File: src/rtl/ps2_pkg.sv
`default_nettype none
// +-----------------------------------------------------------------------+
// | Package : ps2_pkg                                                     |
// | Purpose : Shared types and constants for the PS/2 receive path:       |
// |           frame FSM state encoding and frame length.                  |
// | Rev     : 1.0  initial release                                        |
// +-----------------------------------------------------------------------+
package ps2_pkg;

  // Frame phases: waiting for start bit, 8 data bits, parity, stop.
  typedef enum logic [1:0] {
    ST_IDLE   = 2'd0,
    ST_DATA   = 2'd1,
    ST_PARITY = 2'd2,
    ST_STOP   = 2'd3
  } ps2_state_e;

  // start + 8 data + parity + stop
  localparam int PS2_FRAME_BITS = 11;

endpackage
`default_nettype wire

File: src/rtl/sync_fifo.sv
`default_nettype none
// +-----------------------------------------------------------------------+
// | Module  : sync_fifo                                                   |
// | Purpose : Single-clock power-of-two FIFO with first-word fall-through |
// |           head. A push into a full FIFO is accepted only when a pop   |
// |           happens in the same cycle; otherwise it is ignored.         |
// | Ports   : clk, rst (async, active-high)                               |
// |           push/wdata  - write request and byte                        |
// |           pop         - read request (ignored when empty)             |
// |           rdata       - head entry                                    |
// |           full/empty/count - occupancy                                |
// | Rev     : 1.0  initial release                                        |
// +-----------------------------------------------------------------------+
module sync_fifo #(
  parameter int DEPTH = 8,
  parameter int WIDTH = 8
) (
  input  logic                     clk,
  input  logic                     rst,
  input  logic                     push,
  input  logic [WIDTH-1:0]         wdata,
  input  logic                     pop,
  output logic [WIDTH-1:0]         rdata,
  output logic                     full,
  output logic                     empty,
  output logic [$clog2(DEPTH):0]   count
);

  localparam int                  c_ADDR_W = $clog2(DEPTH);
  localparam logic [c_ADDR_W:0]   c_FULL   = (c_ADDR_W + 1)'(DEPTH);

  logic [WIDTH-1:0]    r_mem [DEPTH];
  logic [c_ADDR_W-1:0] r_wr_ptr;
  logic [c_ADDR_W-1:0] r_rd_ptr;
  logic [c_ADDR_W:0]   r_count;
  logic                w_push_ok;
  logic                w_pop_ok;

  assign full  = (r_count == c_FULL);
  assign empty = (r_count == '0);
  assign count = r_count;
  assign rdata = r_mem[r_rd_ptr];

  // A pop on a full FIFO frees the slot the push needs in the same cycle.
  assign w_push_ok = push & (~full | pop);
  assign w_pop_ok  = pop & ~empty;

  // Pointers wrap naturally because DEPTH is a power of two.
  always_ff @(posedge clk or posedge rst) begin
    if (rst) begin
      r_wr_ptr <= '0;
      r_rd_ptr <= '0;
      r_count  <= '0;
    end else begin
      if (w_push_ok) r_wr_ptr <= r_wr_ptr + 1'b1;
      if (w_pop_ok)  r_rd_ptr <= r_rd_ptr + 1'b1;
      case ({w_push_ok, w_pop_ok})
        2'b10:   r_count <= r_count + 1'b1;
        2'b01:   r_count <= r_count - 1'b1;
        default: r_count <= r_count;
      endcase
    end
  end

  // Storage is not reset; contents are only observable while non-empty.
  always_ff @(posedge clk) begin
    if (w_push_ok) r_mem[r_wr_ptr] <= wdata;
  end

endmodule
`default_nettype wire

File: src/rtl/ps2_rx_fifo.sv
`default_nettype none
// +-----------------------------------------------------------------------+
// | Module  : ps2_rx_fifo                                                 |
// | Purpose : PS/2 device-to-host receiver. Synchronises and glitch-      |
// |           filters ps2_clk, decodes 11-bit frames on filtered falling  |
// |           edges, flags parity/framing/overflow errors, aborts stalled |
// |           frames and buffers good bytes in a FWFT FIFO.               |
// | Ports   : clk, rst (async, active-high)                               |
// |           ps2_clk, ps2_data   - raw PS/2 pins                         |
// |           rx_data/rx_valid/rx_ready - byte stream out (valid/ready)   |
// |           fill_level          - FIFO occupancy                        |
// |           overflow, parity_err, frame_err - sticky error flags        |
// |           err_clr             - clears the sticky flags               |
// |           sample_stb          - pulse per accepted falling edge       |
// | Rev     : 1.0  initial release                                        |
// +-----------------------------------------------------------------------+
module ps2_rx_fifo
  import ps2_pkg::*;
#(
  parameter int DEPTH       = 8,
  parameter int FILTER_LEN  = 4,
  parameter int TIMEOUT_CYC = 5000
) (
  input  logic                     clk,
  input  logic                     rst,
  input  logic                     ps2_clk,
  input  logic                     ps2_data,
  output logic [7:0]               rx_data,
  output logic                     rx_valid,
  input  logic                     rx_ready,
  output logic [$clog2(DEPTH):0]   fill_level,
  output logic                     overflow,
  output logic                     parity_err,
  output logic                     frame_err,
  input  logic                     err_clr,
  output logic                     sample_stb
);

  localparam int                c_FILT_W    = $clog2(FILTER_LEN + 1);
  localparam int                c_TO_W      = $clog2(TIMEOUT_CYC + 1);
  localparam logic [c_FILT_W-1:0] c_FILT_LAST = c_FILT_W'(FILTER_LEN - 1);
  localparam logic [c_TO_W-1:0]   c_TO_LAST   = c_TO_W'(TIMEOUT_CYC - 1);

  logic [1:0]          r_clk_sync;
  logic [1:0]          r_data_sync;
  logic                r_filt;
  logic [c_FILT_W-1:0] r_filt_cnt;
  logic                r_sample_stb;
  logic                r_sample_bit;
  logic                w_diff;
  logic                w_flip;
  logic                w_fall;

  ps2_state_e          r_state;
  ps2_state_e          w_state_nxt;
  logic [7:0]          r_shift;
  logic [2:0]          r_bit_cnt;
  logic                r_par;
  logic [c_TO_W-1:0]   r_to_cnt;
  logic                w_timeout;
  logic                w_push_req;
  logic                w_ferr_evt;
  logic                w_perr_evt;
  logic                w_push_ok;
  logic                w_full;
  logic                w_empty;

  // ---------------- synchronisers and clock filter ----------------------
  // The filter counts consecutive cycles where the synced clock disagrees
  // with the filtered level; the level flips on the FILTER_LEN-th one.
  assign w_diff = r_clk_sync[1] ^ r_filt;
  assign w_flip = w_diff && (r_filt_cnt == c_FILT_LAST);
  assign w_fall = w_flip && !r_clk_sync[1];

  always_ff @(posedge clk or posedge rst) begin
    if (rst) begin
      r_clk_sync   <= 2'b11;
      r_data_sync  <= 2'b11;
      r_filt       <= 1'b1;
      r_filt_cnt   <= '0;
      r_sample_stb <= 1'b0;
      r_sample_bit <= 1'b1;
    end else begin
      r_clk_sync   <= {r_clk_sync[0], ps2_clk};
      r_data_sync  <= {r_data_sync[0], ps2_data};
      if (w_flip) begin
        r_filt     <= r_clk_sync[1];
        r_filt_cnt <= '0;
      end else if (w_diff) begin
        r_filt_cnt <= r_filt_cnt + 1'b1;
      end else begin
        r_filt_cnt <= '0;
      end
      r_sample_stb <= w_fall;
      if (w_fall) r_sample_bit <= r_data_sync[1];
    end
  end

  assign sample_stb = r_sample_stb;

  // ---------------- frame FSM ------------------------------------------
  always_ff @(posedge clk or posedge rst) begin
    if (rst) r_state <= ST_IDLE;
    else     r_state <= w_state_nxt;
  end

  // Stalled frames are aborted when no edge arrives for TIMEOUT_CYC cycles.
  assign w_timeout = (r_state != ST_IDLE) && !r_sample_stb && (r_to_cnt == c_TO_LAST);

  always_comb begin
    w_state_nxt = r_state;
    w_push_req  = 1'b0;
    w_ferr_evt  = 1'b0;
    w_perr_evt  = 1'b0;
    if (w_timeout) begin
      w_state_nxt = ST_IDLE;
      w_ferr_evt  = 1'b1;
    end else if (r_sample_stb) begin
      unique case (r_state)
        ST_IDLE: begin
          if (!r_sample_bit) w_state_nxt = ST_DATA;
          else               w_ferr_evt  = 1'b1;
        end
        ST_DATA: begin
          if (r_bit_cnt == 3'd7) w_state_nxt = ST_PARITY;
        end
        ST_PARITY: w_state_nxt = ST_STOP;
        ST_STOP: begin
          w_state_nxt = ST_IDLE;
          // A bad stop bit is reported as framing even if parity is also bad.
          if (!r_sample_bit)           w_ferr_evt = 1'b1;
          else if (^{r_shift, r_par})  w_push_req = 1'b1;
          else                         w_perr_evt = 1'b1;
        end
      endcase
    end
  end

  always_ff @(posedge clk or posedge rst) begin
    if (rst) begin
      r_shift   <= '0;
      r_bit_cnt <= '0;
      r_par     <= 1'b0;
      r_to_cnt  <= '0;
    end else begin
      if (r_sample_stb) begin
        unique case (r_state)
          ST_IDLE:   r_bit_cnt <= '0;
          ST_DATA: begin
            r_shift   <= {r_sample_bit, r_shift[7:1]};   // LSB arrives first
            r_bit_cnt <= r_bit_cnt + 1'b1;
          end
          ST_PARITY: r_par <= r_sample_bit;
          ST_STOP:   r_bit_cnt <= '0;
        endcase
      end
      if ((r_state == ST_IDLE) || r_sample_stb) r_to_cnt <= '0;
      else                                      r_to_cnt <= r_to_cnt + 1'b1;
    end
  end

  // ---------------- sticky flags ---------------------------------------
  // A new event in the same cycle as err_clr keeps the flag set.
  assign w_push_ok = w_push_req & (~w_full | rx_ready);

  always_ff @(posedge clk or posedge rst) begin
    if (rst) begin
      overflow   <= 1'b0;
      parity_err <= 1'b0;
      frame_err  <= 1'b0;
    end else begin
      if (w_push_req && !w_push_ok) overflow <= 1'b1;
      else if (err_clr)             overflow <= 1'b0;
      if (w_perr_evt)               parity_err <= 1'b1;
      else if (err_clr)             parity_err <= 1'b0;
      if (w_ferr_evt)               frame_err <= 1'b1;
      else if (err_clr)             frame_err <= 1'b0;
    end
  end

  // ---------------- output FIFO ----------------------------------------
  sync_fifo #(
    .DEPTH (DEPTH),
    .WIDTH (8)
  ) u_fifo (
    .clk   (clk),
    .rst   (rst),
    .push  (w_push_req),
    .wdata (r_shift),
    .pop   (rx_ready),
    .rdata (rx_data),
    .full  (w_full),
    .empty (w_empty),
    .count (fill_level)
  );

  assign rx_valid = ~w_empty;

endmodule
`default_nettype wire

File: config.mk
export PLATFORM = asap7
export DESIGN_NAME = ps2_rx_fifo
export DESIGN_NICKNAME = d
export VERILOG_FILES = /design/src/rtl/ps2_pkg.sv /design/src/rtl/sync_fifo.sv /design/src/rtl/ps2_rx_fifo.sv
export SDC_FILE = /design/constraint.sdc
export NUM_CORES = 1
export LEC_CHECK = 0
export BUFFER_PORTS_ARGS = -buffer_cell BUFx2_ASAP7_75t_R
export CAP_MARGIN = 0
export CORE_ASPECT_RATIO = 1.2
export CORE_MARGIN = 2
export CORE_UTILIZATION = 60
export CORNER = TC
export CTS_CLUSTER_SIZE = 10
export DETAILED_ROUTE_END_ITERATION = 16
export GPL_TIMING_DRIVEN = 0
export HOLD_SLACK_MARGIN = 5.0
export PLACE_DENSITY = 0.8
export SYNTH_ARGS = -nofsm -noshare
export SYNTH_HDL_FRONTEND = slang
export SYNTH_SLANG_ARGS = --single-unit
File: constraint.sdc
# times in ps, capacitances in fF
create_clock -name clk -period 530 [get_ports clk]
set_input_delay 53 -clock clk [delete_from_list [all_inputs] [get_ports clk]]
set_output_delay 53 -clock clk [all_outputs]
set_load 2 [all_outputs]
==> results_dict.tcl, run 1 <==
set metrics [dict create \
    ios 23 \
    path_max_fanout 10 \
    hold_viol_final 0 \
    die-area_um2 253 \
    synth_top_area_share_pct 22.3 \
    synth_top_cells_by_area "DFFASRHQNx1 (22%), DFFHQNx1 (22%), OA21x2 (6.6%)" \
    async_flop_share_pct 43.9 \
    clockBufferDepth 2 \
    top_layer "M5" \
    path_clk_slew_ps 13 \
    hpwl_um 1330 \
    rr_startpoint "r_shift[3]" \
    synth_flop_cell "DFFHQNx1" \
    insertion_delay_ps 83 \
    intPower_uw 607 \
    m4_length_um 163 \
    die_y_um 17.0 \
    setup_tns_ps 0 \
    drive_gt1_share_pct 32.3 \
    worstSetupStartpoint "r_shift[3]" \
    ys_seq_area_share_pct 44.3 \
    ys_ff_latch 114 \
    slew_headroom_pct 60.4 \
    cts-resized-gates 0 \
    period_minus_slack_ps 462 \
    synth.distinct_cells 34 \
    setup_slack_ps 68.0 \
    rsz0062_at_grt "no" \
    end_kind "register" \
    diodes 0 \
    grt_max_degree 28 \
    root_buffer "BUFx4" \
    vias_per_cell 7.40 \
    layout-area-overhead-vs-synth_pct 15.3 \
    p_sw_uw 470 \
    htreeDepth 4 \
    vias 6143 \
    slowest_delay_ps 82 \
    finClkSkew_ps 5.20 \
    drcViolationCount 0 \
    setup_viol 0 \
    sequentialPowerShare_pct 26.1 \
    path_cells "XNOR2x2, XNOR2x1, XNOR2x1, XNOR2x2, BUFx2, NAND2x1, AND2x2, FAx1, NAND2x1, AO21x1, AND4x1" \
    drv_slew 0 \
    syn_inst 625 \
    m2Wirelength_um 604 \
    cts_setup_buffers 0 \
    detail-route-antenna-nets 0 \
    ir_drop_v 0.00618 \
    preCtsSetupSlack_ps 70.7 \
    path_class "reg -> reg" \
    pwr_density_cell_nw_per_um2 11000 \
    synthesis.area_um2 84.9 \
    fin_crit_sh_pct 87.2 \
    die_w_um 14.9 \
    grt_pass1_vias 5502 \
    grtUsageTotal_pct 8.59 \
    drt_iter0_markers 148 \
    synth_top_cell_by_area "DFFASRHQNx1" \
    grt-ovfl-total 0 \
    switching_share_pct 43.7 \
    tritoncts "built" \
    wire_per_inst_um 2.14 \
    hold_buffers 8 \
    drt_pass1_iterations 4 \
    initial_utilization_pct 61.9 \
    grt_pass1_wl_um 2820 \
    cpMaxStageDelayCell "DFFASRHQNx1" \
    startpoint_type "register" \
    wl_um 1780 \
    numClockSinks 114 \
    rows 47 \
    clockPowerShare_pct 29.4 \
    maxCapViolCount 0 \
    final_util_pct 71.4 \
    core_area_um2 137 \
    tightest_slew_ps 127 \
    cts_buffers 17 \
    gp_congestion 0.583 \
    power.leakage_uw 0.0908 \
    arrival_ps 524 \
    yosysWarnings 1 \
    wl_m3_um 958 \
    outcome "complete, no violations" \
    min_path_type "in -> async" \
    nets 730 \
    max_freq_mhz 2160 \
    avgSynthCellArea_um2 0.136 \
    required_ps 592 \
    pwr-share-comb_pct 44.5 \
    portBuffers 21 \
]
flip-flops by register name, indices dropped and copies added (netlist names), 2 cells and up:
name,cells
r_bit_cnt,3
r_clk_sync,2
r_data_sync,2
r_filt_cnt,3
r_shift,8
r_state,2
r_to_cnt,13
u_fifo.count,4
u_fifo.r_mem,64
u_fifo.r_rd_ptr,3
u_fifo.r_wr_ptr,3
per-stage QoR:
stage                     hold slack [ps]  power (uW)  cell area [um^2]  std cells
after floorplan                      42.6         669              87.0        674
after global placement               48.5         747              91.3        789
after detailed placement             48.7         754              91.6        790
after CTS                            8.97        1070              97.9        830
after global routing                 10.1        1100              97.9        830
final                                11.3        1080              97.9        830
layer usage:
layer	global-route usage, %	up-vias
M7	0	-
M6	0	0
M5	2.65	0
M4	1.99	40
M3	18.9	420
M2	17.9	3345
M1	-	2338
final timing paths:
kind / endpoint / slack (ps) / depth (start not counted)
worst max-delay path: u_fifo.count[1] / 68 / 11
worst min-delay path: r_shift[3] / 11 / 3
worst max register to register: u_fifo.count[1] / 68 / 11
worst min register to register: r_clk_sync[1] / 48 / 1
max in group asynchronous: r_filt / 409 / 4
min in group clk: frame_err / 14 / 4
placed cells by master (no fill, tap or decap), types with 21 or more instances in the layout:
cell	n
OA211x2	33
DFFASRHQNx1	50
DFFHQNx1	64
NAND2x1	63
OR4x1	42
AOI21x1	25
BUFx2	64
OA21x2	55
AND4x1	21
TIEHIx1	50
OR3x1	30
INVx1	79
logic make-up (layout without fill, tap and decap cells):
family	count (synthesis)	after routing	synth area share (%)
and+or+nand+nor	233	233	26.2
AOI/OAI and AO/OA	138	138	18.1
buffers and inverters	121	183	7.83
DFF	114	114	44.3
xor gates and xnor gates	17	17	3.26
adders and majority gates	1	1	0.240
other	1	50	0.0515
synthesized netlist by cell type, drive strengths merged (13+ instances only):
master and instances:
OR4 42, DFFASRHQN 50, AND2 20, OR3 30
AND4 24, OA21 55, DFFHQN 64, BUF 41
AOI21 25, OA211 33, AND3 18, INV 80
AO21 13, NAND2 63
power by group through the flow:
stage,clock network [uW],registers (uW),logic (uW)
floorplan,0,281,388
global placement,0,286,461
detailed placement,0,287,467
CTS,317,281,472
global route,327,283,494
finish,317,281,480
cell type report:
| type | count | area (um^2) |
|---|---|---|
| clock buffer | 23 | 4.93 |
| fill | 684 | 39.1 |
| tie | 50 | 2.19 |
| multi-input combinational | 389 | 40.6 |
| buffer | 41 | 3.15 |
| timing repair buffer | 30 | 2.43 |
| inverter | 80 | 3.51 |
| tap | 94 | 2.74 |
| sequential | 114 | 37.6 |
| clock inverter | 9 | 0.758 |
worst max-delay path: cells and delay by family (launching register included):
kind	cells	cell delay (ps)
and+or+nand+nor	4	97
adders and majority gates	1	71
AOI/OAI and AO/OA	1	19
xor gates and xnor gates	4	134
buffers and inverters	1	36
DFF	1	82
Power figures use the tool's default switching activity.
==> inputs of run 2 (changes only) <==
Settings changed: HOLD_SLACK_MARGIN 5.0 to 8.0.
Clock period 530 ps to 504 ps, I/O delays scaled along.
==> run 2 against run 1 <==
  * Power rose by 5.2%
  * Clock-buffer cell count did not move
  * Sequential power increased by 5%
  * Highest routed layer unchanged
  * Setup slack worse by 28 ps
  * Worst hold slack got worse by 2.5 ps
  * Combinational power up 5.2%
==> results_dict.tcl, run 2 (synthesis gave the netlist of run 1 again) <==
set metrics [dict create \
    layout-area-overhead-vs-synth_pct 15.4 \
    drt_pass1_iterations 4 \
    die_y_um 17.0 \
    cts_buffers 17 \
    min_path_type "in -> async" \
    pwr-share-comb_pct 44.6 \
    ir_drop_v 0.00653 \
    core_area_um2 137 \
    final-seq-area_um2 37.6 \
    drcViolationCount 0 \
    path_max_fanout 10 \
    pwr_density_cell_nw_per_um2 11600 \
    insertion_delay_ps 83 \
    period_minus_slack_ps 463 \
    grtUsageTotal_pct 8.60 \
    worstSetupStartpoint "r_shift[3]" \
    setup_tns_ps 0 \
    cpMaxStageDelayCell "DFFASRHQNx1" \
    path_class "reg -> reg" \
    wl_um 1780 \
    intPower_uw 638 \
    reg_top3 "u_fifo.r_mem (64), r_to_cnt (13), r_shift (8)" \
    die_w_um 14.9 \
    holdWs_ps 8.81 \
    initial_utilization_pct 61.9 \
    rsz0062_at_grt "no" \
    nets 731 \
    finClkSkew_ps 5.50 \
    vias_per_cell 7.48 \
    hold_viol_final 0 \
    tritoncts "built" \
    outcome "complete, no violations" \
    diodes 0 \
    largest_reg_flops 64 \
    required_ps 566 \
    detail-route-antenna-nets 0 \
    end_kind "register" \
    power.leakage_uw 0.0908 \
    largest_register "u_fifo.r_mem" \
    p_sw_uw 495 \
    nFillCells 685 \
    path_cells "XNOR2x2, XNOR2x1, XNOR2x1, XNOR2x2, BUFx2, NAND2x1, AND2x2, FAx1, NAND2x1, AO21x1, AND4x1" \
    setup_viol 0 \
    final_common_cell "INVx1" \
    switching_share_pct 43.7 \
    root_buffer "BUFx4" \
    wire_per_inst_um 2.15 \
    tightest_slew_ps 127 \
    maxCapViolCount 0 \
    r2r_cells 11 \
    ios 23 \
    r2r_setup_slack_ps 41 \
    htreeDepth 4 \
    die-area_um2 253 \
    numClockSinks 114 \
    portBuffers 21 \
    hpwl_um 1330 \
    max_freq_mhz 2160 \
    layout_common_cells "INVx1 (79), BUFx2 (65), DFFHQNx1 (64)" \
    drv_slew 0 \
    rows 47 \
    startpoint_type "register" \
    grt_pass1_vias 5499 \
    grt_pass1_wl_um 2820 \
    power_uw 1130 \
    timing.rr.end "u_fifo.count[1]" \
    multiInputGateArea_um2 40.6 \
    gp_congestion 0.583 \
    drt_iter0_markers 170 \
    fin_crit_sh_pct 92.0 \
    drive_gt1_share_pct 32.4 \
    grt_max_degree 28 \
    sequentialPowerShare_pct 26.1 \
    rr_startpoint "r_shift[3]" \
    grt-ovfl-total 0 \
    clockBufferDepth 2 \
    slew_headroom_pct 60.4 \
    clockPowerShare_pct 29.4 \
    crit_end "u_fifo.count[1]" \
    slowest_delay_ps 82 \
    path_clk_slew_ps 13 \
    vias 6213 \
    arrival_ps 525 \
]
run 2: changes by cell type in the layout (fill, tap and decap cells not counted):
cell   delta
BUFx2     +1
run 2: worst min-delay path by stage:
stage	startpoint	end	slack, ps	depth (start not counted)
5_1_grt	rst	r_shift[3]	8	3
2_1_floorplan	ps2_clk	r_clk_sync[0]	40	0
3_3_place_gp	r_data_sync[0]	r_data_sync[1]	49	1
3_5_place_dp	r_clk_sync[0]	r_clk_sync[1]	49	1
6_report	rst	r_shift[3]	9	3
4_1_cts	rst	r_shift[4]	8	3
run 2: timing repair:
action	in CTS	in global routing
gates resized for setup	0	0
setup buffers	0	0
endpoints found under the hold margin	27	0
hold buffers	9	0
run 2: per-stage QoR:
stage	std cells	cell area [um^2]	util, %	setup WS [ps]
floorplan	674	87.0	-	81.0
global placement	789	91.3	66.6	52.3
detailed placement	790	91.6	66.9	44.7
CTS	831	98.0	71.5	44.3
global route	831	98.0	71.5	27.0
finish	831	98.0	71.5	40.5
run 2: final cells by class:
class / count / share of cell area [%]
multi-input combinational: 389 / 41.4
sequential: 114 / 38.4
clock buffer: 23 / 5.03
inverter: 80 / 3.59
buffer: 41 / 3.21
tap: 94 / 2.80
timing repair buffer: 31 / 2.56
tie: 50 / 2.23
clock inverter: 9 / 0.774
run 2: layer usage:
layer  routed length (um)  up-vias  GRT usage, %
M1                      -     2340             -
M2                    608     3412          18.0
M3                    961      423          18.9
M4                    164       38          1.99
M5                     48        0          2.65
M6                      0        0             0
M7                      0        -             0
run 2: worst max-delay path: cells and delay by family, from the launching register on:
family / cells / cell delay, ps
compound gates: 1 / 19
buf+inv: 1 / 36
xor+xnor: 4 / 134
simple gates: 4 / 97
flops: 1 / 82
fa+ha+maj: 1 / 71
run 2: power by group through the flow:
stage | combinational, uW | sequential [uW] | clock, uW
floorplan | 408 | 296 | 0
global placement | 484 | 301 | 0
detailed placement | 491 | 302 | 0
CTS | 497 | 295 | 334
global route | 520 | 297 | 344
finish | 505 | 296 | 333
==> inputs of run 3 (changes only) <==
Settings changed: CTS_BUF_LIST set to BUFx16f_ASAP7_75t_R, SLEW_MARGIN set to 20.
==> run 3 against run 2 <==
  * Clock-buffer cell count decreased by 2
  * Setup slack worse by 1.6 ps
  * Sequential cell count is the same
==> results_dict.tcl, run 3 (synthesis gave the netlist of run 1 again) <==
set metrics [dict create \
    final_util_pct 72.8 \
    reg_top3 "u_fifo.r_mem (64), r_to_cnt (13), r_shift (8)" \
    tightest_slew_ps 84.8 \
    largest_reg_flops 64 \
    setup_viol 0 \
    period_minus_slack_ps 465 \
    root_buffer "BUFx16f" \
    diodes 0 \
    p_sw_uw 512 \
    finClkSkew_ps 5.14 \
    grt_pass1_wl_um 2830 \
    drcViolationCount 0 \
    final_common_cell "INVx1" \
    fin_crit_sh_pct 92.3 \
    outcome "complete, no violations" \
    hold_viol_final 0 \
    gp_congestion 0.583 \
    largest_register "u_fifo.r_mem" \
    grt_pass1_vias 5529 \
    instances_no_fill 828 \
    wire_per_inst_um 2.16 \
    die-area_um2 253 \
    timing.rr.end "u_fifo.count[1]" \
    core_area_um2 137 \
    portBuffers 21 \
    nets 728 \
    vias 6248 \
    rsz0062_at_grt "no" \
    layout-area-overhead-vs-synth_pct 17.6 \
    power.leakage_uw 0.0943 \
    final-seq-area_um2 37.6 \
    numClockSinks 114 \
    placed_cells 791 \
    wl_um 1790 \
    ios 23 \
    maxCapViolCount 0 \
    drive_gt1_share_pct 31.9 \
    drt_iter0_markers 175 \
    end_kind "register" \
    drt_pass1_iterations 4 \
    power_uw 1230 \
    vias_per_cell 7.55 \
    multiInputGateArea_um2 40.6 \
    cpMaxStageDelayCell "DFFASRHQNx1" \
    intPower_uw 719 \
    die_w_um 14.9 \
    sequentialPowerShare_pct 24.1 \
    drv_slew 0 \
    min_path_type "in -> async" \
    clockBufferDepth 2 \
    cts_buffers 17 \
    grt_max_degree 25 \
    grt-ovfl-total 0 \
    ir_drop_v 0.00613 \
    switching_share_pct 41.6 \
    max_freq_mhz 2150 \
    required_ps 540 \
    setup_tns_ps 0 \
    r2r_setup_slack_ps 39 \
    path_max_fanout 10 \
    grtUsageTotal_pct 8.60 \
    path_clk_slew_ps 11 \
    slowest_delay_ps 81 \
    nFillCells 672 \
    hpwl_um 1330 \
    clockPowerShare_pct 34.9 \
    insertion_delay_ps 58 \
    r2r_cells 11 \
    die_y_um 17.0 \
    rows 47 \
    startpoint_type "register" \
    path_class "reg -> reg" \
    layout_common_cells "INVx1 (81), DFFHQNx1 (64), NAND2x1 (63)" \
    path_cells "XNOR2x2, XNOR2x1, XNOR2x1, XNOR2x2, BUFx2, NAND2x1, AND2x2, FAx1, NAND2x1, AO21x1, AND4x1" \
    detail-route-antenna-nets 0 \
    arrival_ps 501 \
    pwr_density_cell_nw_per_um2 12300 \
    initial_utilization_pct 61.9 \
    htreeDepth 4 \
    slew_headroom_pct 73.5 \
    pwr-share-comb_pct 41.0 \
    rr_startpoint "r_shift[3]" \
    tritoncts "built" \
]
## run 3: changes by cell type in the layout (fill, tap and decap cells not counted), sizes merged
cell / previous run / this run
BUF: 95 / 90
INV: 89 / 91
## run 3: cell type report
| cell class | instances | area share (%) |
|---|---|---|
| Sequential cell | 114 | 37.7 |
| Tap cell | 94 | 2.75 |
| Multi-Input combinational cell | 389 | 40.7 |
| Inverter | 80 | 3.52 |
| Timing Repair Buffer | 28 | 2.48 |
| Clock inverter | 11 | 0.818 |
| Clock buffer | 21 | 6.75 |
| Buffer | 41 | 3.16 |
| Tie cell | 50 | 2.19 |
## run 3: critical path: cells and delay by family (launching register included)
kind            cells  cell delay [ps]
xor+xnor            4              134
simple gates        4               98
buf+inv             1               35
compound gates      1               19
fa+ha+maj           1               72
flops               1               81
## run 3: per-stage QoR
step | worst slack [ps] | hold slack, ps | instance area, um^2
6_report | 38.9 | 18.7 | 99.8
5_1_grt | 27.1 | 18.2 | 99.8
4_1_cts | 41.0 | 11.3 | 99.8
3_5_place_dp | 46.2 | 48.7 | 91.9
3_3_place_gp | 52.3 | 48.5 | 91.3
2_1_floorplan | 81.0 | 40.0 | 87.0
## run 3: what timing repair did
action                    in CTS  in global routing
hold buffers                   5                  0
resized for setup              0                  0
setup buffers                  0                  0
hold endpoints to repair      10                  0
## run 3: worst max-delay path by stage
stage	startpoint	endpoint	slack (ps)	depth (start not counted)
after global placement	r_shift[3]	u_fifo.count[1]	52	11
after detailed placement	r_shift[3]	u_fifo.count[1]	46	11
final	r_shift[3]	u_fifo.count[1]	39	11
after global routing	r_shift[3]	u_fifo.count[1]	27	11
after floorplan	r_shift[3]	u_fifo.count[1]	81	11
after CTS	r_shift[3]	u_fifo.count[1]	41	11
## run 3: power groups by stage
stage / sequential [uW] / clock (uW) / combinational [uW]
2_1_floorplan: 296 / 0 / 408
3_3_place_gp: 301 / 0 / 484
3_5_place_dp: 302 / 0 / 490
4_1_cts: 297 / 431 / 495
5_1_grt: 299 / 441 / 520
6_report: 297 / 430 / 504
## run 3: layer usage
layer | routed length [um] | GRT usage, % | vias to the layer above
M7 | 0 | 0 | -
M6 | 0 | 0 | 0
M5 | 50 | 2.75 | 0
M4 | 186 | 2.57 | 48
M3 | 947 | 18.7 | 492
M2 | 607 | 17.6 | 3373
M1 | - | - | 2335
